--- config.mk ---
export PLATFORM = asap7
export DESIGN_NAME = opcode_map_flat
export DESIGN_NICKNAME = d
export VERILOG_FILES = /design/src/rtl/opcode_map_pkg.sv /design/src/rtl/opcode_map_if.sv /design/src/rtl/opcode_map.sv /design/src/flat_wrapper.sv
export SDC_FILE = /design/constraint.sdc
export NUM_CORES = 1
export LEC_CHECK = 0
export BUFFER_PORTS_ARGS = -buffer_cell BUFx2_ASAP7_75t_R
export CAP_MARGIN = 20
export CORE_AREA = 1.2 1.2 5.3 5.5
export CORNER = BC
export DETAILED_ROUTE_END_ITERATION = 8
export DIE_AREA = 0 0 6.5 6.7
export PLACE_DENSITY_LB_ADDON = 0.1
export SYNTH_ARGS = -nofsm -noshare
export SYNTH_HDL_FRONTEND = slang
export SYNTH_SLANG_ARGS = --single-unit
--- constraint.sdc ---
# times in ps, capacitances in fF
create_clock -name clk -period 110 [get_ports clk]
set_input_delay 5.5 -clock clk [delete_from_list [all_inputs] [get_ports clk]]
set_output_delay 5.5 -clock clk [all_outputs]
set_load 5 [all_outputs]
--- src/rtl/opcode_map_pkg.sv ---
// Shared opcode enumeration and microcode start addresses for the decoder and the
// control-unit sequencer.
package opcode_map_pkg;

  localparam int unsigned OpcodeW = 4;
  localparam int unsigned UaddrW  = 5;

  typedef enum logic [OpcodeW-1:0] {
    OpRstall = 4'd0,
    OpConst  = 4'd1,
    OpMov    = 4'd2,
    OpSize   = 4'd3,
    OpSub    = 4'd4,
    OpJmpnz  = 4'd5,
    OpMov02  = 4'd6,
    OpAddx   = 4'd7,
    OpAddy   = 4'd8,
    OpMul    = 4'd9,
    OpAdd    = 4'd10,
    OpLoad   = 4'd11,
    OpMov13  = 4'd12,
    OpInci   = 4'd13,
    OpStore  = 4'd14,
    OpRsti   = 4'd15
  } opcode_e;

  localparam logic [UaddrW-1:0] AddrRstall = 5'd0;
  localparam logic [UaddrW-1:0] AddrConst  = 5'd1;
  localparam logic [UaddrW-1:0] AddrMov    = 5'd3;
  localparam logic [UaddrW-1:0] AddrSize   = 5'd5;
  localparam logic [UaddrW-1:0] AddrSub    = 5'd6;
  localparam logic [UaddrW-1:0] AddrJmpnz  = 5'd7;
  localparam logic [UaddrW-1:0] AddrMov02  = 5'd9;
  localparam logic [UaddrW-1:0] AddrAddx   = 5'd10;
  localparam logic [UaddrW-1:0] AddrAddy   = 5'd11;
  localparam logic [UaddrW-1:0] AddrMul    = 5'd12;
  localparam logic [UaddrW-1:0] AddrAdd    = 5'd13;
  localparam logic [UaddrW-1:0] AddrLoad   = 5'd14;
  localparam logic [UaddrW-1:0] AddrMov13  = 5'd16;
  localparam logic [UaddrW-1:0] AddrInci   = 5'd17;
  localparam logic [UaddrW-1:0] AddrStore  = 5'd18;
  localparam logic [UaddrW-1:0] AddrRsti   = 5'd20;

  typedef struct packed {
    logic              valid;
    logic [UaddrW-1:0] addr;
  } decode_t;

  // An unknown opcode (X/Z bits) matches no item and comes back invalid.
  function automatic decode_t opcode_addr(input opcode_e op);
    decode_t d;
    d.valid = 1'b1;
    d.addr  = AddrRstall;
    case (op)
      OpRstall: d.addr = AddrRstall;
      OpConst:  d.addr = AddrConst;
      OpMov:    d.addr = AddrMov;
      OpSize:   d.addr = AddrSize;
      OpSub:    d.addr = AddrSub;
      OpJmpnz:  d.addr = AddrJmpnz;
      OpMov02:  d.addr = AddrMov02;
      OpAddx:   d.addr = AddrAddx;
      OpAddy:   d.addr = AddrAddy;
      OpMul:    d.addr = AddrMul;
      OpAdd:    d.addr = AddrAdd;
      OpLoad:   d.addr = AddrLoad;
      OpMov13:  d.addr = AddrMov13;
      OpInci:   d.addr = AddrInci;
      OpStore:  d.addr = AddrStore;
      OpRsti:   d.addr = AddrRsti;
      default:  d.valid = 1'b0;
    endcase
    return d;
  endfunction

endpackage

--- src/rtl/opcode_map_if.sv ---
// Instruction-in / microcode-address-out bus of the opcode decoder.
interface opcode_map_if #(
  parameter int unsigned IR_W   = 8,
  parameter int unsigned ADDR_W = 5
);
  logic [IR_W-1:0]   ir;
  logic [ADDR_W-1:0] out;
  logic              illegal;

  modport master (
    output ir,
    input  out,
    input  illegal
  );

  modport slave (
    input  ir,
    output out,
    output illegal
  );
endinterface

--- src/rtl/opcode_map.sv ---
// Maps an instruction register to its microcode start address, one cycle later,
// flagging undefined encodings.
module opcode_map
  import opcode_map_pkg::*;
#(
  parameter int unsigned IR_W         = 8,
  parameter int unsigned ADDR_W       = 5,
  parameter int unsigned ILLEGAL_ADDR = 31
) (
  input logic         clk,
  input logic         rst,
  opcode_map_if.slave bus
);

  logic [IR_W-1:0]   w_ir;
  decode_t           w_dec;
  logic [ADDR_W-1:0] w_out;
  logic              w_illegal;
  logic [ADDR_W-1:0] r_out;
  logic              r_illegal;

  assign w_ir = bus.ir;

  // Low nibble must be exactly zero; X/Z bits fall through to the illegal default.
  always_comb begin
    w_dec     = opcode_addr(opcode_e'(w_ir[7:4]));
    w_out     = ADDR_W'(ILLEGAL_ADDR);
    w_illegal = 1'b1;
    case (w_ir[3:0])
      4'h0: begin
        if (w_dec.valid) begin
          w_out     = ADDR_W'(w_dec.addr);
          w_illegal = 1'b0;
        end
      end
      default: ;
    endcase
  end

  always_ff @(posedge clk) begin
    if (rst) begin
      r_out     <= ADDR_W'(AddrRstall);
      r_illegal <= 1'b0;
    end else begin
      r_out     <= w_out;
      r_illegal <= w_illegal;
    end
  end

  assign bus.out     = r_out;
  assign bus.illegal = r_illegal;

endmodule

--- src/flat_wrapper.sv ---
// flat-port wrapper written by rule: the top's interface ports become plain ports
module opcode_map_flat import opcode_map_pkg::*;
#(
  parameter int unsigned IR_W         = 8,
  parameter int unsigned ADDR_W       = 5,
  parameter int unsigned ILLEGAL_ADDR = 31
)
  (clk, rst, bus_ir, bus_out, bus_illegal);
  opcode_map_if #(.IR_W(IR_W), .ADDR_W(ADDR_W)) bus_i ();
  input logic clk;
  input logic rst;
  input wire logic [$bits(bus_i.ir)-1:0] bus_ir;
  output wire logic [$bits(bus_i.out)-1:0] bus_out;
  output wire logic [$bits(bus_i.illegal)-1:0] bus_illegal;
  assign bus_i.ir = bus_ir;
  assign bus_out = bus_i.out;
  assign bus_illegal = bus_i.illegal;
  opcode_map #(.IR_W(IR_W), .ADDR_W(ADDR_W), .ILLEGAL_ADDR(ILLEGAL_ADDR)) u_core (.clk(clk), .rst(rst), .bus(bus_i));
endmodule
* Word level (Yosys, flattened, before mapping) *
Memory sizes are Yosys's and may differ from the RTL's.
Cells that the tools add are included.

operators by class
  muxes and demuxes = 2
  reductions and logical operators = 1

operators with widths
  kind             count
  $mux 5           1
  $logic_not 4->1  1
  $mux 1           1

storage, ports and cells
  input port bits = 10
  memories = 1
  output and inout bits = 6
  register bits = 6
  memory bits (read-only) = 80

memories
  name             depth  width  rd ports  clocked after memory_dff  write ports  RTL line              RTL
  (no name shown)  16     5      1         0                         0            opcode_map_pkg.sv:54  case (op)

* Depth between registers and ports, before layout *
Gate-level depths: netlist of run 1.

  depth after elaboration = 2
  mapped depth = 5
  depth with buffers taken out = 4

* Worst setup path after synthesis of run 1 *
Ideal clock, no wire load.

  path kind = input-to-reg
  from = in bus_ir[4]
  to = reg u_core.r_out[0] (netlist: u_core.bus.out[0])
  cell stages on the path = 5
  setup time = 15.1 ps
  arrival = 84.4 ps
  required time = 94.9 ps
  slack = 10.6 ps
  cells stage by stage = BUFx3 -> XOR2x1 -> NAND2x1 -> OA211x2 -> OA21x2

on the way
  longest elaborated chain between the ends = 2

ends and longest elaborated chain
  what                    RTL line            RTL
  start: declaration      flat_wrapper.sv:12  input wire logic [$bits(bus_i.ir)-1:0] bus_ir;
  $mem_v2 16x5            n/a
  $mux 5                  opcode_map.sv:29    case (w_ir[3:0])
  end signal: assignment  opcode_map.sv:42    r_out <= ADDR_W'(AddrRstall);
  end signal: assignment  opcode_map.sv:45    r_out <= w_out;
  end: declaration        opcode_map.sv:19    logic [ADDR_W-1:0] r_out;

Every way passes these cells.
A chain may end at the register's enable or synchronous reset.

* Final worst setup path of run 1 *
  from = reg u_core.r_out[1] (netlist: u_core.bus.out[1])
  to = out bus_out[1]

RTL lines
  what              RTL line            RTL
  end: declaration  flat_wrapper.sv:13  output wire logic [$bits(bus_i.out)-1:0] bus_out;

No word-level cell between the ends.

==> flow_summary.toml, run 1 <==
[final_layout]
drive_gt1_share_pct = 50.75
fin_area_um2 = 7.567
layout.filler_cells = 97
antenna_cells_inserted = 0
syn_to_final_growth_pct = 41.41
finalCoreUtilization_pct = 46.13
finalNetCount = 79

[die]
io_pins = 16
die_w_um = 6.500
design.core.area_um2 = 16.40
std_cell_rows = 15
start_util_pct = 32.62
dieHeight_um = 6.700
die-area_um2 = 43.55

[detailed_routing]
drt-pass1-iter-count = 2
drc_errors = 0
antenna_violating_nets_left = 0
dr.first_iter.drc_count = 7
route.detailed.wl_per_inst_um = 0.8351
route.vias.total = 406
post_drt_via_cell_ratio = 4.186
routed_wl_um = 81

[worst_setup_path]
cpPeakStageDelay_ps = 35
crit_path_end_kind = "primary output"
critPathRequiredTime_ps = 105
timing.setup.critical_path_class = "reg2out"
cp_max_fo = 1
critical_path.startpoint_type = "flip-flop"
critPathArrivalTime_ps = 86
slowest_stage = "DFFHQNx1"
worst_path_cell_chain = "INVx1 > BUFx2"

[timing]
fin_crit_ps = 91.61
max_slew.worst_pin.slew_ps = 29.25
final_min_period_over_clock_period_pct = 83.28
tns_ps = 0
timing.final.max_slew_violations = 0
relSlewSlack_pct = 90.86
hold_viol = 0
rsz0062_at_grt = "false"
finalSetupViolations = 0
maxClockFrequency_mhz = 10920

[global_routing]
grt_start_max_net_pins = 10
grt_pass1_vias = 408
track_usage_pct = 2.681
overflow = 0
global_route_wire_length_before_repair_um = 136

[yosys]
postSynthRegisterBits = 6
netlist_area_um2 = 5.351
ys_seq_area_share_pct = 32.70
syn-mean-instance-area_um2 = 0.1139
syn_inst = 47
yosysWarningCount = 1
synth.net_count = 57
netlist-cell-type-count = 18

[power_and_ir_drop]
power.static_leakage_nw = 4.259
vdd.ir_drop.worst_v = 0.005372
cellPowerDensity_nw_per_um2 = 27760

[job]
max_cap_violations = 0

[clocking]
tritoncts_num_sinks = 6
cts_tree = "built"
max-clock-path-buffers = 2
cts_made_buffers = 3
root_buffer = "BUFx2"
clk_pin_slew_ps = 9
cts-htree-levels = 1

[placement]
postPlaceCellArea_um2 = 7.203
dp_hpwl_um = 75.30
place.port_buffers = 15
globalplace.congestion = 0.4638

[hold_path]
worstHoldPathType = "in2reg"

[outcome]
result_of_the_run = "complete, no violations"
## layout make-up
class                   count  area (um2)  area share, %
repair buffers             21       1.589          21.00
well taps                  30      0.8748          11.56
multi-input cells          26       2.654          35.07
clock buffers               3      0.2187          2.890
flip-flops and latches      6       1.750          23.12
inverters                  11      0.4811          6.358
## path summary, 6_finish.rpt
kind | slack (ps) | cells past startpoint | endpoint | startpoint
min | 8 | 4 | u_core.bus.out[1] | rst
max | 18 | 2 | bus_out[1] | u_core.bus.out[1]
## kinds of logic after synthesis
group / count (synthesis) / synth area share [%]
buffers and inverters: 15 / 17.71
AND/OR/NAND/NOR: 13 / 22.07
AO/OA/AOI/OAI: 11 / 21.80
flip-flops: 6 / 32.70
XOR/XNOR: 1 / 3.270
adder cells (fa/ha/maj): 1 / 2.452
## per-stage QoR
stage	hold slack (ps)	power, W	instances	setup slack, ps
2_1_floorplan	0.2344	0.0001336	47	10.55
3_3_place_gp	13.57	0.0001474	92	2.538
3_5_place_dp	13.95	0.0001473	92	1.684
4_1_cts	8.241	0.0002118	97	17.61
5_1_grt	8.096	0.0002175	97	14.53
6_report	8.450	0.0002101	97	18.39
## metal layers
| layer | track usage (%) | routed length [um] | vias to the layer above |
|---|---|---|---|
| M2 | 3.328 | 26 | 184 |
| M7 | 0 | 0 | - |
| M3 | 4.954 | 33 | 22 |
| M4 | 1.843 | 10 | 13 |
| M1 | - | - | 187 |
| M5 | 3.498 | 11 | 0 |
| M6 | 0 | 0 | 0 |
## critical path: cells and delay by family (launching register included)
family	cells	cell delay [ps]
buffers and inverters	2	25
flip-flops	1	35
## flip-flops by register name (all words and copies together) (netlist names)
signal	count
u_core.bus.out	5
u_core.bus.illegal	1
## report_power, final
| part | internal (W) | switching [W] | total, W |
|---|---|---|---|
| clock network | 0.0000361 | 0.0000273 | 0.0000634 |
| registers | 0.0000850 | 0.00000133 | 0.0000863 |
| logic | 0.0000298 | 0.0000305 | 0.0000603 |
| total | 0.000151 | 0.0000592 | 0.000210 |
## synthesized netlist by cell type
cell / number / share of area (%)
AND2x2: 3 / 4.9
AND3x1: 2 / 3.3
AO21x1: 4 / 6.5
AO221x1: 1 / 2.7
AOI21x1: 2 / 4.4
BUFx3: 2 / 3.3
BUFx6f: 2 / 5.4
DFFHQNx1: 6 / 33
INVx1: 11 / 9.0
MAJx2: 1 / 2.5
NAND2x1: 3 / 4.9
NOR2x1: 1 / 1.6
OA211x2: 2 / 4.4
OA21x2: 2 / 3.8
OR2x2: 1 / 1.6
OR3x2: 1 / 1.9
OR4x1: 2 / 3.8
XOR2x1: 1 / 3.3
## cell usage in the layout (no fill, tap or decap), types with 3 or more instances in the layout
cell type / count
AO21x1: 4
INVx1: 11
BUFx2: 20
BUFx3: 4
NAND2x1: 3
DFFHQNx1: 6
AND2x2: 3
## timing repair
item | in CTS | in global routing
setup buffers | 0 | 0
gates resized for setup | 0 | 0
endpoints found under the hold margin | 1 | 0
hold buffers | 2 | 0
(Power assumes the default switching activity.)
==> inputs of run 2 (changes only) <==
==> constraint.sdc (replaced) <==
# times in ps, capacitances in fF
create_clock -name clk -period 80 [get_ports clk]
set_input_delay 4 -clock clk [delete_from_list [all_inputs] [get_ports clk]]
set_output_delay 4 -clock clk [all_outputs]
set_load 5 [all_outputs]
==> flow_summary.toml, run 2 (synthesized netlist as in run 1, its figures left out) <==
[global_routing]
grt_pass1_vias = 428
grt_start_max_net_pins = 8
global_route_wire_length_before_repair_um = 147
track_usage_pct = 2.802
overflow = 0

[detailed_routing]
post_drt_via_cell_ratio = 4.310
routed-wl-m3_um = 41
routed_wl_um = 88
route.layer.m2.wl_um = 27
route.vias.total = 431
drt-pass1-iter-count = 2
dr.first_iter.drc_count = 12
antenna_violating_nets_left = 0
drc_errors = 0
route.detailed.wl_per_inst_um = 0.8800
wl_m4_um = 12

[final_layout]
final_cells = 100
max_reg_flops = 5
fin_area_um2 = 8.004
syn_to_final_growth_pct = 49.59
multi_input_area_um2 = 2.654
drive_gt1_share_pct = 54.29
antenna_cells_inserted = 0
regArea_um2 = 1.750
layout.filler_cells = 104
mostFrequentLayoutCell = "BUFx2"
finalNetCount = 82
mostFrequentLayoutCells = "BUFx2 (14), BUFx3 (12), INVx1 (10)"

[job]
max_cap_violations = 0

[clocking]
cts_tree = "built"
max-clock-path-buffers = 2
cts-htree-levels = 1
tritoncts_num_sinks = 6
clk_pin_slew_ps = 9
cts_made_buffers = 3
root_buffer = "BUFx2"

[outcome]
result_of_the_run = "finished, violations left"
violated_checks = "setup timing"

[timing]
final_min_period_over_clock_period_pct = 110.4
finalSetupViolations = 6
fin_crit_ps = 88.32
max_slew.worst_pin.slew_ps = 25.34
timing.final.max_slew_violations = 0
maxClockFrequency_mhz = 11320
relSlewSlack_pct = 92.08
rsz0062_at_grt = "true"
hold_viol = 0
worst_slack_ps = -8.324

[power_and_ir_drop]
power.static_leakage_nw = 4.686
cellPowerDensity_nw_per_um2 = 37180
vdd.ir_drop.worst_v = 0.008170

[die]
std_cell_rows = 15
design.core.area_um2 = 16.40
start_util_pct = 32.62
die_w_um = 6.500
io_pins = 16
die-area_um2 = 43.55
dieHeight_um = 6.700

[placement]
dp_hpwl_um = 80.10
globalplace.congestion = 0.4687
numPlacedInstances = 95
place.port_buffers = 15
postPlaceCellArea_um2 = 7.552

[worst_setup_path]
critical_path.startpoint_type = "flip-flop"
timing.setup.critical_path_class = "reg2out"
critPathRequiredTime_ps = 76
critPathArrivalTime_ps = 84
cp_max_fo = 1
crit_path_end_kind = "primary output"

[hold_path]
worstHoldPathType = "in2reg"
min_delay_worst_endpoint = "u_core.bus.out[1]"
worstHoldPathCells = 4
hold_path_startpoint = "rst"
-- run 2: through the flow --
| step | setup WS, ps | hold WS, ps | util, % | TNS (ps) | total power, W |
|---|---|---|---|---|---|
| after floorplan | -11.81 | -1.266 | - | -30.98 | 0.0001951 |
| after detailed placement | -25.62 | 11.99 | 46.04 | -112.5 | 0.0002090 |
| after global routing | -12.16 | 6.625 | 48.80 | -67.10 | 0.0003086 |
| final | -8.324 | 6.776 | 48.80 | -46.91 | 0.0002976 |
| after CTS | -9.015 | 6.330 | 48.80 | -51.01 | 0.0003003 |
| after global placement | -25.24 | 11.99 | 46.04 | -110.9 | 0.0002089 |
-- run 2: worst max-delay path, cell delays in order, from the launching register on --
cell and delay (ps):
DFFHQNx1 35, INVx1 7, BUFx3 16
-- run 2: repair_timing --
item	4_1_cts	5_1_grt
hold endpoints to repair	1	0
hold buffers	2	0
resized for setup	6	0
endpoints found under the setup margin	6	6
setup buffers	0	0
-- run 2: worst max-delay path by stage --
stage,start,end,depth (start not counted)
floorplan,bus_ir[4],u_core.bus.out[0],5
global placement,bus_ir[6],u_core.bus.out[0],5
detailed placement,bus_ir[6],u_core.bus.out[0],5
CTS,u_core.bus.out[1],bus_out[1],2
global route,u_core.bus.illegal,bus_illegal,2
finish,u_core.bus.illegal,bus_illegal,2
-- run 2: per-layer routing --
metal	vias up	part of all wire, %	global-route usage (%)
M2	201	31	3.590
M4	11	14	2.522
M1	194	-	-
M5	0	8.0	2.469
M3	25	47	5.488
M6	0	0	0
M7	-	0	0
-- run 2: report_power, final --
part	total, W	leakage, nW	switching [W]	internal [W]
Combinational	0.0000926	3.65	0.0000441	0.0000485
Clock	0.0000863	0.130	0.0000366	0.0000496
Sequential	0.000119	0.909	0.00000187	0.000117
-- run 2: layout make-up --
type,instances,share of cell area (%)
multi-input combinational,26,33.15
timing repair buffer,24,24.95
sequential,6,21.86
tap,30,10.93
inverter,11,6.375
clock buffer,3,2.732
==> inputs of run 3 (changes only) <==
--- a/config.mk
+++ b/config.mk
@@ -7,11 +7,14 @@
 export LEC_CHECK = 0
 export BUFFER_PORTS_ARGS = -buffer_cell BUFx2_ASAP7_75t_R
 export CAP_MARGIN = 20
-export CORE_AREA = 1.2 1.2 5.3 5.5
+export CELL_PAD_IN_SITES_DETAIL_PLACEMENT = 0
+export CELL_PAD_IN_SITES_GLOBAL_PLACEMENT = 1
+export CORE_MARGIN = 1.2
+export CORE_UTILIZATION = 31
 export CORNER = BC
 export DETAILED_ROUTE_END_ITERATION = 8
-export DIE_AREA = 0 0 6.5 6.7
-export PLACE_DENSITY_LB_ADDON = 0.1
+export GPL_TIMING_DRIVEN = 1
+export PLACE_DENSITY = 0.79
 export SYNTH_ARGS = -nofsm -noshare
 export SYNTH_HDL_FRONTEND = slang
 export SYNTH_SLANG_ARGS = --single-unit
==> flow_summary.toml, run 3 (synthesized netlist as in run 1, its figures left out) <==
[outcome]
result_of_the_run = "finished, violations left"
violated_checks = "setup timing"

[power_and_ir_drop]
p_total_w = 0.0002967
p_sw_share_pct = 27.93
vdd.ir_drop.worst_v = 0.006759
net-switching-power_w = 0.00008286
cellPowerDensity_nw_per_um2 = 37750
intPower_w = 0.0002138
power.static_leakage_nw = 4.621
pwr-share-clk_pct = 29.3
seq_power_share_pct = 40.0
pwr-share-comb_pct = 30.7

[timing]
relSlewSlack_pct = 92.25
final_min_period_over_clock_period_pct = 110.0
final.hold.worst_slack_ps = 6.767
max_slew.worst_pin.slew_ps = 24.81
finalSetupViolations = 6
timing.final.max_slew_violations = 0
maxClockFrequency_mhz = 11360
worst_slack_ps = -7.993
fin_crit_ps = 87.99
rsz0062_at_grt = "true"
hold_viol = 0

[placement]
globalplace.congestion = 0.5072
dp_hpwl_um = 80.70
place.port_buffers = 15
postPlaceCellArea_um2 = 7.407
numPlacedInstances = 92
pre_cts_ws_ps = -25.08

[worst_setup_path]
crit_path_end_kind = "primary output"
critical_path.startpoint_type = "flip-flop"
timing.setup.critical_path_class = "reg2out"
critPathArrivalTime_ps = 84
critPathRequiredTime_ps = 76
cp_max_fo = 1

[hold_path]
worstHoldPathType = "in2reg"

[clocking]
cts-htree-levels = 1
tritoncts_num_sinks = 6
clk_pin_slew_ps = 9
cts_tree = "built"
max-clock-path-buffers = 2
cts_made_buffers = 3
root_buffer = "BUFx2"

[detailed_routing]
dr.first_iter.drc_count = 2
route.detailed.wl_per_inst_um = 0.8660
route.vias.total = 434
drc_errors = 0
post_drt_via_cell_ratio = 4.474
antenna_violating_nets_left = 0
drt-pass1-iter-count = 2
routed_wl_um = 84

[die]
design.core.area_um2 = 15.51
start_util_pct = 34.49
io_pins = 16
die-area_um2 = 42.95
die_w_um = 6.554
dieHeight_um = 6.554
std_cell_rows = 14

[final_layout]
final_cells = 97
mostFrequentLayoutCell = "BUFx2"
drive_gt1_share_pct = 53.62
finalNetCount = 81
layout.filler_cells = 94
fin_area_um2 = 7.859
mostFrequentLayoutCells = "BUFx2 (14), BUFx3 (11), INVx1 (10)"
syn_to_final_growth_pct = 46.86
antenna_cells_inserted = 0
max_reg_flops = 5

[global_routing]
busiest_layer = "M2"
grt_start_max_net_pins = 8
grt.m4_usage_pct = 1.583
grt_pass1_vias = 426
grtUsagem3_pct = 4.906
global_route_wire_length_before_repair_um = 150
overflow = 0
gr-usage-m2_pct = 5.180
track_usage_pct = 2.915

[job]
max_cap_violations = 0
run 3: metrics by stage:
stage,setup TNS (ps),utilization (%)
3_3_place_gp,-111.1,47.74
5_1_grt,-64.09,50.66
2_1_floorplan,-30.98,-
4_1_cts,-49.75,50.66
6_report,-46.75,50.66
3_5_place_dp,-114.8,47.74
run 3: routing by layer:
| layer | vias to the layer above | part of all wire, % | routed length, um |
|---|---|---|---|
| M1 | 192 | - | - |
| M2 | 206 | 37 | 31 |
| M3 | 25 | 39 | 33 |
| M4 | 11 | 11 | 9 |
| M5 | 0 | 11 | 9 |
| M6 | 0 | 0 | 0 |
| M7 | - | 0 | 0 |
run 3: worst max-delay path, stage by stage (launching register included):
cell	delay, ps
DFFHQNx1	35
INVx1	6
BUFx3	16
run 3: final timing paths:
| check | startpoint | to | slack (ps) | cells past startpoint |
|---|---|---|---|---|
| min | rst | u_core.bus.out[1] | 7 | 4 |
| max | u_core.bus.out[1] | bus_out[1] | -8 | 2 |
run 3: cell type report:
class                           count  area, um2  share of cell area [%]
Clock buffer                        3     0.2187                   2.783
Inverter                           11     0.5103                   6.494
Sequential cell                     6      1.750                   22.26
Multi-Input combinational cell     26      2.654                   33.77
Timing Repair Buffer               23      1.910                   24.30
Tap cell                           28     0.8165                   10.39
run 3: timing repair:
| action | 4_1_cts | 5_1_grt |
|---|---|---|
| setup endpoints to repair | 6 | 6 |
| resized for setup | 6 | 0 |
| hold buffers | 2 | 0 |
| setup buffers | 0 | 0 |
| endpoints found under the hold margin | 1 | 0 |
run 3: power by group through the flow:
stage	logic, W	registers (W)	clock network [W]
detailed placement	0.0000866	0.000121	0
global placement	0.0000861	0.000121	0
global route	0.0000956	0.000119	0.0000919
floorplan	0.0000743	0.000121	0
finish	0.0000911	0.000119	0.0000869
CTS	0.0000917	0.000119	0.0000878
